[src/rtl/interrupt_sequencer.sv]
// Prioritised interrupt sequencer: edge-latched requests, fixed priority (index 0 highest),
// jump-safe single-cycle interrupt pulse, vector/return-address capture, RETI retirement.
// Optional nested preemption with a return stack is enabled by defining IRQ_NESTING_EN.
//
// state     | meaning
// S_IDLE    | no routine active, waiting for an eligible source and no jump redirect
// S_FIRE    | one-cycle interrupt/ack pulse to jump control
// S_SERVICE | routine running, waiting for RETI (or preemption when nesting)
module interrupt_sequencer #(
  parameter int          NUM_SRC    = 4,
  parameter logic [15:0] VEC_BASE   = 16'h0040,
  parameter logic [15:0] VEC_STRIDE = 16'h0004,
  parameter logic [5:0]  RETI_OP    = 6'b011110,
  parameter int          NEST_DEPTH = 2
) (
  input  logic               i_clk,
  input  logic               i_rst_n,
  input  logic [NUM_SRC-1:0] i_irq_req,
  input  logic [NUM_SRC-1:0] i_irq_mask,
  input  logic [5:0]         i_op,
  input  logic               i_pc_mux_sel,
  input  logic [15:0]        i_current_address,
  output logic               o_interrupt,
  output logic [15:0]        o_vector_addr,
  output logic [15:0]        o_ret_addr,
  output logic [2:0]         o_irq_id,
  output logic [NUM_SRC-1:0] o_irq_ack,
  output logic               o_in_service
);

  typedef enum logic [1:0] {S_IDLE, S_FIRE, S_SERVICE} state_t;

  state_t               r_state;
  logic [NUM_SRC-1:0]   r_req_d;
  logic [NUM_SRC-1:0]   r_pending;
  logic                 r_interrupt;
  logic [15:0]          r_vector_addr;
  logic [15:0]          r_ret_addr;
  logic [2:0]           r_irq_id;
  logic [NUM_SRC-1:0]   r_irq_ack;
  logic                 r_in_service;

  logic [NUM_SRC-1:0]   w_rise;
  logic [NUM_SRC-1:0]   w_elig;
  logic                 w_any;
  logic [2:0]           w_win_id;
  logic [NUM_SRC-1:0]   w_win_onehot;
  logic                 w_reti;

  function automatic logic [15:0] vec_of(input logic [2:0] id);
    return VEC_BASE + (16'(id) * VEC_STRIDE);
  endfunction

  assign w_rise       = i_irq_req & ~r_req_d;
  assign w_elig       = r_pending & ~i_irq_mask;
  assign w_any        = |w_elig;
  assign w_win_onehot = NUM_SRC'(1) << w_win_id;
  assign w_reti       = (i_op == RETI_OP);

  // Scan from the top so the lowest eligible index is the last (winning) assignment.
  always_comb begin
    w_win_id = 3'd0;
    for (int i = NUM_SRC - 1; i >= 0; i--) begin
      if (w_elig[i]) w_win_id = 3'(i);
    end
  end

  // A new edge in the same cycle as the ack re-arms the source.
  always_ff @(posedge i_clk or negedge i_rst_n) begin
    if (!i_rst_n) begin
      r_req_d   <= '0;
      r_pending <= '0;
    end else begin
      r_req_d   <= i_irq_req;
      r_pending <= (r_pending & ~r_irq_ack) | w_rise;
    end
  end

`ifdef IRQ_NESTING_EN
  localparam int DEPTH_W = $clog2(NEST_DEPTH + 1);

  logic [2:0]         r_stk_id   [NEST_DEPTH];
  logic [15:0]        r_stk_addr [NEST_DEPTH];
  logic [DEPTH_W-1:0] r_depth;
  logic               w_preempt;

  assign w_preempt = w_any && (w_win_id < r_irq_id) && !i_pc_mux_sel &&
                     (r_depth < DEPTH_W'(NEST_DEPTH));
`endif

  always_ff @(posedge i_clk or negedge i_rst_n) begin
    if (!i_rst_n) begin
      r_state       <= S_IDLE;
      r_interrupt   <= 1'b0;
      r_vector_addr <= VEC_BASE;
      r_ret_addr    <= 16'h0000;
      r_irq_id      <= 3'd0;
      r_irq_ack     <= '0;
      r_in_service  <= 1'b0;
`ifdef IRQ_NESTING_EN
      r_depth <= '0;
      for (int i = 0; i < NEST_DEPTH; i++) begin
        r_stk_id[i]   <= 3'd0;
        r_stk_addr[i] <= 16'h0000;
      end
`endif
    end else begin
      r_interrupt <= 1'b0;
      r_irq_ack   <= '0;
      case (r_state)
        S_IDLE: begin
          if (w_any && !i_pc_mux_sel) begin
            r_state       <= S_FIRE;
            r_irq_id      <= w_win_id;
            r_ret_addr    <= i_current_address;
            r_vector_addr <= vec_of(w_win_id);
            r_interrupt   <= 1'b1;
            r_irq_ack     <= w_win_onehot;
            r_in_service  <= 1'b1;
          end
        end
        S_FIRE: begin
          r_state <= S_SERVICE;
        end
        S_SERVICE: begin
          if (w_reti) begin
`ifdef IRQ_NESTING_EN
            if (r_depth != '0) begin
              r_irq_id      <= r_stk_id[0];
              r_ret_addr    <= r_stk_addr[0];
              r_vector_addr <= vec_of(r_stk_id[0]);
              r_depth       <= r_depth - 1'b1;
              for (int i = 0; i < NEST_DEPTH - 1; i++) begin
                r_stk_id[i]   <= r_stk_id[i+1];
                r_stk_addr[i] <= r_stk_addr[i+1];
              end
            end else begin
              r_state      <= S_IDLE;
              r_in_service <= 1'b0;
            end
`else
            r_state      <= S_IDLE;
            r_in_service <= 1'b0;
`endif
          end
`ifdef IRQ_NESTING_EN
          else if (w_preempt) begin
            for (int i = NEST_DEPTH - 1; i > 0; i--) begin
              r_stk_id[i]   <= r_stk_id[i-1];
              r_stk_addr[i] <= r_stk_addr[i-1];
            end
            r_stk_id[0]   <= r_irq_id;
            r_stk_addr[0] <= r_ret_addr;
            r_depth       <= r_depth + 1'b1;
            r_state       <= S_FIRE;
            r_irq_id      <= w_win_id;
            r_ret_addr    <= i_current_address;
            r_vector_addr <= vec_of(w_win_id);
            r_interrupt   <= 1'b1;
            r_irq_ack     <= w_win_onehot;
          end
`endif
        end
        default: begin
          r_state      <= S_IDLE;
          r_in_service <= 1'b0;
        end
      endcase
    end
  end

  assign o_interrupt   = r_interrupt;
  assign o_vector_addr = r_vector_addr;
  assign o_ret_addr    = r_ret_addr;
  assign o_irq_id      = r_irq_id;
  assign o_irq_ack     = r_irq_ack;
  assign o_in_service  = r_in_service;

endmodule

[config.mk]
export PLATFORM = ihp-sg13g2
export DESIGN_NAME = interrupt_sequencer
export DESIGN_NICKNAME = d
export VERILOG_FILES = /design/src/rtl/interrupt_sequencer.sv
export SDC_FILE = /design/constraint.sdc
export NUM_CORES = 1
export LEC_CHECK = 0
export ABC_AREA = 1
export BUFFER_PORTS_ARGS = -buffer_cell sg13g2_buf_2
export CORE_UTILIZATION = 45
export CTS_BUF_LIST = sg13g2_buf_16
export CTS_CLUSTER_DIAMETER = 100
export DETAILED_ROUTE_END_ITERATION = 8
export PLACE_DENSITY = 0.77
export SLEW_MARGIN = 20
export SYNTH_ARGS = -nofsm -noshare
export SYNTH_HDL_FRONTEND = slang
export SYNTH_SLANG_ARGS = --single-unit
export TNS_END_PERCENT = 5
[constraint.sdc]
create_clock -name i_clk -period 1 [get_ports i_clk]
set_input_delay 0.1 -clock i_clk [delete_from_list [all_inputs] [get_ports i_clk]]
set_output_delay 0.1 -clock i_clk [all_outputs]
set_load 0.005 [all_outputs]
# Word level (Yosys, flattened, before mapping)
# Cells that the tools add are included.
dict set report classes {
  n_eq_ne 5
  n_reduce_logical 7
  addsub 1
  bitwise 8
  shift 1
  n_mux 14
}
# cell count
set op_table {}
lappend op_table {{4-bit AND} 3}
lappend op_table {{4-bit NOT} 3}
lappend op_table {{2-bit 2-to-1 mux} 5}
lappend op_table {{7-bit by 5-bit adder with 8-bit output (first input constant)} 1}
lappend op_table {{4-bit 2-to-1 mux} 2}
lappend op_table {{6-bit by 5-bit == test with 1-bit output (second input constant)} 1}
lappend op_table {{2-bit case mux with 3 select lines} 1}
lappend op_table {{1-bit 2-to-1 mux} 4}
lappend op_table {{2-bit inequality test (second input constant)} 2}
lappend op_table {{4-bit bitwise OR} 1}
lappend op_table {{2-bit AND reduction} 2}
lappend op_table {{4-bit OR reduction} 1}
lappend op_table {{1-bit by 3-bit << shifter with 4-bit output (first input constant)} 1}
lappend op_table {{3-bit 2-to-1 mux} 1}
lappend op_table {{1-bit case mux with 3 select lines} 1}
lappend op_table {{3-bit AND reduction} 1}
lappend op_table {{2-bit by 1-bit == test with 1-bit output (second input constant)} 1}
lappend op_table {{2-bit == test (second input constant)} 1}
lappend op_table {{2-bit zero test} 1}
lappend op_table {{1-bit logical AND} 1}
lappend op_table {{1-bit zero test} 1}
lappend op_table {{1-bit NOT} 1}
dict set report word_totals {
  out_inout_bits 41
  reg_bits 51
  inputBits 33
  elab_cells 45
}

# Longest topological paths before layout
# Gate-level depths: netlist of run 1.
dict set report logic_depth {
  ltp_word 9
  mapped_depth 10
  ltp_nobuf 8
}

# Worst setup path after synthesis of run 1
# Ideal clock, no wire load.
dict set report synth_timing {
  path_kind {register -> register}
  start {register r_pending[2]}
  end {register r_ret_addr[13] (netlist: o_ret_addr[13])}
  setup_time_ns 0.119
  path_stages_with_launch 10
  required_ns 0.881
  path_buffers 2
  arrival_time_ns 0.680
  period_less_slack_ns 0.799
  path_slack_ns 0.201
  path_cell_list {dfrbpq_1 inv_2 nor2_1 nor2_1 nand2_1 nand3_1 buf_4 buf_8 nand2_1 nand2_1}
}
dict set report synth_via {
  elab_chain_cells 4
}
# item line
set synth_rtl {}
lappend synth_rtl {{start, declared} 35} ;# logic [NUM_SRC-1:0] r_pending;
lappend synth_rtl {{start signal, assigned} 75} ;# r_pending <= (r_pending & ~r_irq_ack) | w_rise;
lappend synth_rtl {{4-bit AND} 55} ;# assign w_elig = r_pending & ~i_irq_mask;
lappend synth_rtl {{4-bit OR reduction} 56} ;# assign w_any = |w_elig;
lappend synth_rtl {{1-bit logical AND} 112} ;# if (w_any && !i_pc_mux_sel) begin
lappend synth_rtl {{2-bit AND reduction (no line)} n/a}
lappend synth_rtl {{end signal, assigned} 115} ;# r_ret_addr <= i_current_address;
lappend synth_rtl {{end, declared} 38} ;# logic [15:0] r_ret_addr;
# Every way passes these cells.
# A chain may end at the register's enable or synchronous reset.

# Final worst setup path of run 1
dict set report layout_timing {
  start {register r_pending[2]}
  end {register r_ret_addr[1] (netlist: o_ret_addr[1])}
}
# The elaborated chain is that of the path after synthesis.

==> results of run 1 <==
## worst paths after layout
check                              from       endpoint  depth (start not counted)
max in group asynchronous       i_rst_n  o_ret_addr[1]                          3
setup / recovery           r_pending[2]  o_ret_addr[1]                          9
hold reg to reg            o_irq_ack[0]   r_pending[0]                          1
setup reg to reg           r_pending[2]  o_ret_addr[1]                          9
min in group asynchronous       i_rst_n     r_req_d[2]                          1
hold / removal             i_irq_req[0]     r_req_d[0]                          1
## per-layer routing
layer	track usage [%]	wire length (µm)	vias up
Metal1	-	-	682
Metal2	15.67	3092	516
Metal3	9.184	2286	8
Metal4	0	51	0
Metal5	0	0	-
## synthesized netlist by cell type, drive strengths merged (2+ instances only)
library cell	number
nor2	12
nand3	19
nand2b	5
inv	14
buf	22
dfrbpq	34
nand2	50
nor2b	2
o21ai	4
nor3	2
a21oi	2
## stage by stage
step / power (mW) / hold slack [ns] / utilization, %
6_report: 5.370 / 0.03666 / 65.28
5_1_grt: 5.625 / 0.02448 / 65.28
4_1_cts: 5.381 / 0.02520 / 64.45
3_5_place_dp: 3.564 / 0.2006 / 56.99
3_3_place_gp: 3.545 / 0.1965 / 56.99
2_1_floorplan: 3.089 / 0.1322 / -
## layout make-up
| cell class | count | area, µm² |
|---|---|---|
| Clock buffer | 9 | 408.2 |
| Inverter | 14 | 88.91 |
| Fill cell | 297 | 2054 |
| Sequential cell | 34 | 1669 |
| Multi-Input combinational cell | 97 | 823.7 |
| Tie cell | 15 | 108.9 |
| Timing Repair Buffer | 77 | 729.4 |
| Clock inverter | 6 | 32.66 |
## flip-flops by register name, summed over array words and instances (netlist names)
name	cells
o_ret_addr	16
r_req_d	4
o_interrupt	1
r_pending	4
o_irq_ack	4
r_state	2
o_irq_id	2
o_in_service	1
## power groups by stage
stage	logic (mW)	registers [mW]	clock network [mW]
after global placement	0.956	2.59	0
after CTS	0.983	2.59	1.81
after global routing	1.13	2.62	1.87
after detailed placement	0.964	2.60	0
final	0.993	2.59	1.79
after floorplan	0.502	2.59	0
## logic make-up (layout without fill, tap and decap cells)
group,after synthesis,count (layout),synth area share [%]
compound gates,6,6,1.939
simple gates,91,91,26.89
flops,34,34,59.34
buf+inv,36,106,11.31
other cells,2,15,0.5171
## what timing repair did
item                                    CTS  global route
gates resized for setup                   0            11
setup buffers                             0             2
endpoints found under the setup margin    0            19
==> impl_metrics.yaml, run 1 <==
run_status:
  status: "finished, final reports clean"
worst_setup_path:
  r2r_setup_slack_ns: 0.06
  critPathMaxFanout: 8
  critPathCaptureType: "flop"
  cp_slowest_stage_delay_ns: 0.19
  arrival_ns: 0.98
  crit_type: "flop to flop"
  required_ns: 1.04
  slowest_stage: "dfrbpq_2"
  critPathBufInv: 3
  crit_path_start_kind: "flop"
  crit_chain: "inv_2 > nor2_2 > nor2_1 > nand2_1 > nand3_1 > buf_2 > buf_8 > nand2_1 > nand2_2"
  cpLargestDelayFamily: "simple AND/OR/NAND/NOR gates"
  crit_top_cell: "nand2_1"
power:
  clkPwrFrac_pct: 33.4
  p_leak_nw: 159.9
  seqPwrFrac_pct: 48.1
  p_int_mw: 4.267
  sw_frac_of_total_pct: 20.55
  powerDensity_nw_per_um2: 1391
  p_switching_mw: 1.103
  comb_power_share_pct: 18.5
  peakVddDrop_uv: 9431
timing:
  tns_ns: 0
  setup_viol: 0
  maxSlewViolCount: 0
  post-route-min-period_ns: 0.9388
  finClkSkew_ns: 0.002766
  relSlewSlack_pct: 91.28
  final.period_utilization_pct: 93.88
  finalHoldViolCount: 0
  tightest_slew_ns: 0.2186
  finalWorstSetupSlack_ns: 0.06121
  fanout_violations: 0
  rsz0062_at_grt: "true"
  max_clock_freq_ghz: 1.065
synth:
  synth_top_area_share_pct: 59.34
  synth.distinct_cells: 21
  avgSynthCellArea_um2: 16.61
  ys_seq_area_share_pct: 59.34
  ys_ff_latch: 34
  synthTopCellsByArea: "dfrbpq_1, nand2_1, nand3_1, buf_1, buf_8"
  synthFlopType: "dfrbpq_1"
  yosys_warnings: 1
  synth_cells: 169
  synth_top_cell_by_area: "dfrbpq_1"
  synth_area_um2: 2807
grt:
  grt_max_degree: 9
  grt_pass1_vias: 1288
  gr-total-overflow: 0
  grt_pass1_wl_mm: 8.222
  track_usage_pct: 6.022
  antenna_found_initial: 0
flow_run:
  cap_viol_max_count: 0
placed_design:
  placed_area_um2: 3371
  placed_cells: 235
  port_buffers: 58
  hpwl_mm: 4.311
  dp_slack_ns: 0.04584
  place.gp.congestion: 0.5270
drt:
  ant_nets: 0
  drt-pass1-iter-count: 4
  viasPerCell: 4.786
  routed_wl_mm: 5.430
  vias: 1206
  drc: 0
  wl_per_cell_um: 21.55
  drt_iter0_drc: 55
die:
  dieWidth_um: 114.0
  rows: 20
  pin_count: 74
  initial_utilization_pct: 47.45
  dieArea_um2: 12990
  taps: 0
  die_y_um: 114.0
  core_area_um2: 5915
clock_tree:
  clock_path_buffers: 2
  cts.sinks: 34
  tritoncts: "done"
  clk_pin_slew_worst_paths_ns: 0.02
  postCtsHoldBufs: 0
  cts_made_buffers: 9
  htree_levels: 3
  cts_root_buf: "buf_16"
  clk-insertion-delay-late_ns: 0.16
finish:
  layout-drive-gt1-share_pct: 38.10
  final_cell_mix: "buf_2, nand2_1, dfrbpq_1"
  diodes: 0
  mostFrequentLayoutCell: "buf_2"
  final_nets: 281
  fin_area_um2: 3861
  areaGrowthSynthToFinish_pct: 37.56
  final_cell_count_no_fill: 252
min_path:
  hold_class: "primary input to flop"
(Power assumes the default switching activity.)
==> run 2, diff against run 1 <==
--- a/config.mk
+++ b/config.mk
@@ -7,11 +7,11 @@
 export LEC_CHECK = 0
 export ABC_AREA = 1
 export BUFFER_PORTS_ARGS = -buffer_cell sg13g2_buf_2
-export CORE_UTILIZATION = 45
+export CORE_UTILIZATION = 52
 export CTS_BUF_LIST = sg13g2_buf_16
 export CTS_CLUSTER_DIAMETER = 100
 export DETAILED_ROUTE_END_ITERATION = 8
-export PLACE_DENSITY = 0.77
+export PLACE_DENSITY = 0.88
 export SLEW_MARGIN = 20
 export SYNTH_ARGS = -nofsm -noshare
 export SYNTH_HDL_FRONTEND = slang
==> constraint.sdc (replaced) <==
create_clock -name i_clk -period 1.1 [get_ports i_clk]
set_input_delay 0.11 -clock i_clk [delete_from_list [all_inputs] [get_ports i_clk]]
set_output_delay 0.11 -clock i_clk [all_outputs]
set_load 0.005 [all_outputs]
==> run 2 against run 1 <==
  * Sequential share of layout area is 1.3 points higher
  * Wire length grew 7.5%
  * Flip-flop and latch count unchanged
  * Global-route usage up 1.2 points
  * Combinational power shrank 17%
  * Count of clock-buffer cells in the layout unchanged
  * Non-clock buffer count down 5
  * Power fell by 10%
  * Critical endpoint is now o_irq_id[1]
==> impl_metrics.yaml, run 2 (synthesis gave the netlist of run 1 again) <==
finish:
  mostFrequentLayoutCell: "buf_2"
  final_cell_count_no_fill: 247
  fillCellCount: 244
  layout-drive-gt1-share_pct: 33.20
  final_nets: 276
  fin_area_um2: 3743
  final_cell_mix: "buf_2, nand2_1, dfrbpq_1"
  areaGrowthSynthToFinish_pct: 33.35
  diodes: 0
  regArea_um2: 1666
  multiInputGateArea_um2: 809.2
  largest_reg_flops: 16
drt:
  viasPerCell: 5.105
  metal2_length_mm: 3.374
  wl_metal3_mm: 2.310
  drc: 0
  wl_per_cell_um: 23.64
  vias: 1261
  drt_iter0_drc: 95
  drt-pass1-iter-count: 4
  wl_metal4_um: 153
  routed_wl_mm: 5.838
  ant_nets: 0
worst_setup_path:
  arrival_ns: 1.03
  critPathMaxFanout: 5
  worstReg2RegEnd: "o_irq_id[1]"
  crit_type: "flop to flop"
  crit_path_start_kind: "flop"
  r2r_cells: 7
  required_ns: 1.13
  worstReg2RegStart: "r_pending[3]"
  r2r_setup_slack_ns: 0.1
  critPathCaptureType: "flop"
power:
  comb_power_share_pct: 17.2
  p_leak_nw: 123.1
  p_switching_uw: 998.5
  clkPwrFrac_pct: 33.7
  powerDensity_nw_per_um2: 1286
  p_int_mw: 3.813
  sw_frac_of_total_pct: 20.75
  seqPwrFrac_pct: 49.1
  peakVddDrop_uv: 20030
timing:
  fanout_violations: 0
  finClkSkew_ns: 0.002912
  tightest_slew_ns: 0.2127
  maxSlewViolCount: 0
  max_clock_freq_ghz: 0.9957
  relSlewSlack_pct: 91.52
  final.period_utilization_pct: 91.30
  post-route-min-period_ns: 1.004
  setup_viol: 0
  finalHoldViolCount: 0
placed_design:
  place.gp.congestion: 0.5100
  placed_area_um2: 3297
  hpwl_mm: 4.309
  placed_cells: 232
  port_buffers: 58
die:
  core_area_um2: 5240
  dieArea_um2: 11770
  dieWidth_um: 108.5
  die_y_um: 108.5
  rows: 19
  taps: 0
  initial_utilization_pct: 53.57
  pin_count: 74
grt:
  grt_pass1_vias: 1298
  gr-max-usage-layer: "Metal2"
  grtUsagemetal2_pct: 20.04
  grt_pass1_wl_mm: 8.978
  use_metal4_pct: 0.1626
  gr-total-overflow: 0
  track_usage_pct: 7.173
  metal3_usage_pct: 9.934
  grt_max_degree: 9
  antenna_found_initial: 0
run_status:
  status: "finished, final reports clean"
clock_tree:
  htree_levels: 3
  clk-insertion-delay-late_ns: 0.16
  cts_root_buf: "buf_16"
  cts_setup_buffers: 0
  cts.sinks: 34
  clk_pin_slew_worst_paths_ns: 0.02
  postCtsHoldBufs: 0
  clock_path_buffers: 2
  tritoncts: "done"
  cts_made_buffers: 9
min_path:
  hold_class: "primary input to flop"
  min_to: "r_req_d[0]"
  hold_depth: 1
  hp-start: "i_irq_req[0]"
flow_run:
  cap_viol_max_count: 0
==> run 2: changes by cell type in the layout (fill, tap and decap cells not counted), sizes merged <==
| cell | change |
|---|---|
| buf | -5 |
==> run 2: power by group through the flow <==
stage          Clock, mW  Sequential (mW)  Combinational [mW]
2_1_floorplan          0             2.35               0.457
3_3_place_gp           0             2.36               0.799
3_5_place_dp           0             2.36               0.819
4_1_cts             1.64             2.36               0.837
5_1_grt             1.70             2.39               0.936
6_report            1.62             2.36               0.828
==> run 2: worst max path at each step <==
stage	start	endpoint
floorplan	r_pending[2]	o_ret_addr[13]
global placement	r_state[1]	o_ret_addr[3]
detailed placement	r_pending[0]	o_ret_addr[9]
CTS	r_pending[3]	o_ret_addr[0]
global route	r_pending[3]	o_ret_addr[0]
finish	r_pending[3]	o_irq_id[1]
==> run 2: critical path: stages, from the launching register on <==
cell,delay [ns]
dfrbpq_1,0.18
inv_1,0.05
nor2_1,0.11
nor2_1,0.07
nand2_1,0.04
nand3_1,0.18
buf_1,0.16
a21oi_1,0.08
==> run 2: repair_timing <==
action | CTS | global route
resized for setup | 0 | 3
endpoints found under the setup margin | 0 | 3
endpoints found under the hold margin | 0 | 0
==> run 2: stage by stage <==
step	util [%]	TNS, ns	power (mW)	hold WS [ns]	setup slack, ns
6_report	71.43	0	4.812	0.05097	0.09565
3_5_place_dp	62.92	0	3.184	0.2085	0.1406
5_1_grt	71.43	-0.1554	5.029	0.03955	-0.02374
2_1_floorplan	-	0	2.808	0.1422	0.3009
4_1_cts	71.33	0	4.843	0.04289	0.08971
3_3_place_gp	62.92	0	3.155	0.2098	0.1796
==> run 2: cell type report <==
class                           count  share of cell area, %
Inverter                           14                  2.278
Tie cell                           15                  2.908
Sequential cell                    34                  44.50
Clock buffer                        9                  10.91
Clock inverter                      6                 0.8725
Timing Repair Buffer               72                  16.92
Multi-Input combinational cell     97                  21.62
==> run 2: metal layers <==
metal / vias up / part of all wire (%)
Metal5: - / 0
Metal4: 0 / 2.6
Metal2: 558 / 58
Metal1: 674 / -
Metal3: 29 / 40
==> run 3, diff against run 2 <==
--- a/config.mk
+++ b/config.mk
@@ -12,6 +12,7 @@
 export CTS_CLUSTER_DIAMETER = 100
 export DETAILED_ROUTE_END_ITERATION = 8
 export PLACE_DENSITY = 0.88
+export RECOVER_POWER = 50
 export SLEW_MARGIN = 20
 export SYNTH_ARGS = -nofsm -noshare
 export SYNTH_HDL_FRONTEND = slang
==> run 3 against run 2 <==
  * Critical path depth did not move
  * Count of clock-buffer cells in the layout did not move
  * Wire length barely moved
  * Largest cell class unchanged
  * First-iteration DRC count fell by 12%
  * Clock skew barely moved
  * Core utilization fell by 0.35 points
==> impl_metrics.yaml, run 3 (synthesis gave the netlist of run 1 again) <==
clock_tree:
  htree_levels: 3
  clk-insertion-delay-late_ns: 0.16
  cts.sinks: 34
  clock_path_buffers: 2
  tritoncts: "done"
  cts_root_buf: "buf_16"
  cts_made_buffers: 9
  clk_pin_slew_worst_paths_ns: 0.02
worst_setup_path:
  critPathBufInv: 2
  slowest_stage: "dfrbpq_1"
  critPathCaptureType: "flop"
  r2r_setup_slack_ns: 0.11
  arrival_ns: 1.02
  crit_type: "flop to flop"
  critPathMaxFanout: 5
  required_ns: 1.13
  cpLargestDelayFamily: "simple AND/OR/NAND/NOR gates"
  crit_path_start_kind: "flop"
  crit_top_cell: "nor2_1"
  crit_chain: "inv_1 > nor2_1 > nor2_1 > nand2_1 > nand3_1 > buf_1 > a21oi_1"
  cp_slowest_stage_delay_ns: 0.18
grt:
  antenna_found_initial: 0
  grt_pass1_vias: 1298
  gr-total-overflow: 0
  grt_max_degree: 9
  grt_pass1_wl_mm: 8.978
  track_usage_pct: 7.173
power:
  peakVddDrop_uv: 19760
  p_total_mw: 4.798
  powerDensity_nw_per_um2: 1288
  p_leak_nw: 123.1
die:
  initial_utilization_pct: 53.57
  taps: 0
  dieWidth_um: 108.5
  rows: 19
  pin_count: 74
  die_y_um: 108.5
  dieArea_um2: 11770
  core_area_um2: 5240
timing:
  setup_viol: 0
  holdWs_ns: 0.05218
  maxSlewViolCount: 0
  tns_ns: 0
  max_clock_freq_ghz: 1.007
  finalHoldViolCount: 0
  tightest_slew_ns: 0.2184
  post-route-min-period_ns: 0.9934
  final.period_utilization_pct: 90.31
  relSlewSlack_pct: 91.29
  finClkSkew_ns: 0.002866
  finalWorstSetupSlack_ns: 0.1066
  fanout_violations: 0
drt:
  vias: 1264
  wl_metal4_um: 144
  drt-pass1-iter-count: 4
  drt_iter0_drc: 84
  viasPerCell: 5.117
  metal2_length_mm: 3.363
  routed_wl_mm: 5.841
  wl_per_cell_um: 23.65
  drc: 0
  ant_nets: 0
  wl_metal3_mm: 2.333
run_status:
  status: "finished, final reports clean"
finish:
  utilization_pct: 71.09
  mostFrequentLayoutCell: "buf_2"
  final_cell_count_no_fill: 247
  final_nets: 276
  fillCellCount: 249
  fin_area_um2: 3725
  largest_reg_flops: 16
  diodes: 0
  layout-drive-gt1-share_pct: 29.15
  final_cell_mix: "buf_2, nand2_1, dfrbpq_1"
  areaGrowthSynthToFinish_pct: 32.71
placed_design:
  place.gp.congestion: 0.5100
  hpwl_mm: 4.309
  port_buffers: 58
  placed_area_um2: 3297
  placed_cells: 232
  dp_slack_ns: 0.1406
min_path:
  hold_class: "primary input to flop"
flow_run:
  cap_viol_max_count: 0
[run 3: changes by cell type in the layout (fill, tap and decap cells not counted)]
cell,before,now
buf_1,11,20
inv_2,2,1
buf_2,61,52
inv_1,17,18
[run 3: worst reg2reg max path, stage delays in order (launching register included)]
cell and delay, ns:
dfrbpq_1 0.18, inv_1 0.05, nor2_1 0.11, nor2_1 0.06
nand2_1 0.04, nand3_1 0.18, buf_1 0.16, a21oi_1 0.08
[run 3: repair_timing]
action / in CTS / in global routing
hold buffers: 0 / 0
setup buffers: 0 / 0
endpoints found under the setup margin: 0 / 3
gates resized for setup: 0 / 3
[run 3: layout make-up]
| type | instances | area [µm²] | area share (%) |
|---|---|---|---|
| Clock buffer | 9 | 408.2 | 10.96 |
| Clock inverter | 6 | 32.66 | 0.8768 |
| Inverter | 14 | 83.46 | 2.241 |
| Multi-Input combinational cell | 97 | 809.2 | 21.72 |
| Sequential cell | 34 | 1666 | 44.72 |
| Tie cell | 15 | 108.9 | 2.923 |
| Timing Repair Buffer | 72 | 616.9 | 16.56 |
[run 3: power breakdown]
group | internal (mW) | switching, mW
sequential | 2.21 | 0.143
clock | 1.20 | 0.423
combinational | 0.385 | 0.431
[run 3: layer usage]
metal   share of wire, %  global-route usage [%]  up-vias
Metal5                 0                       0        -
Metal4               2.5                  0.1626        0
Metal3                40                   9.934       28
Metal2                58                   20.04      562
Metal1                 -                       -      674
[run 3: worst paths after layout]
kind,start,to,cells after the start
max,r_pending[3],o_irq_id[1],7
min,i_irq_req[0],r_req_d[0],1
max reg2reg,r_pending[3],o_irq_id[1],7
min reg2reg,o_irq_ack[3],r_pending[3],1
max in group asynchronous,i_rst_n,r_req_d[0],2
min in group asynchronous,i_rst_n,o_ret_addr[6],1
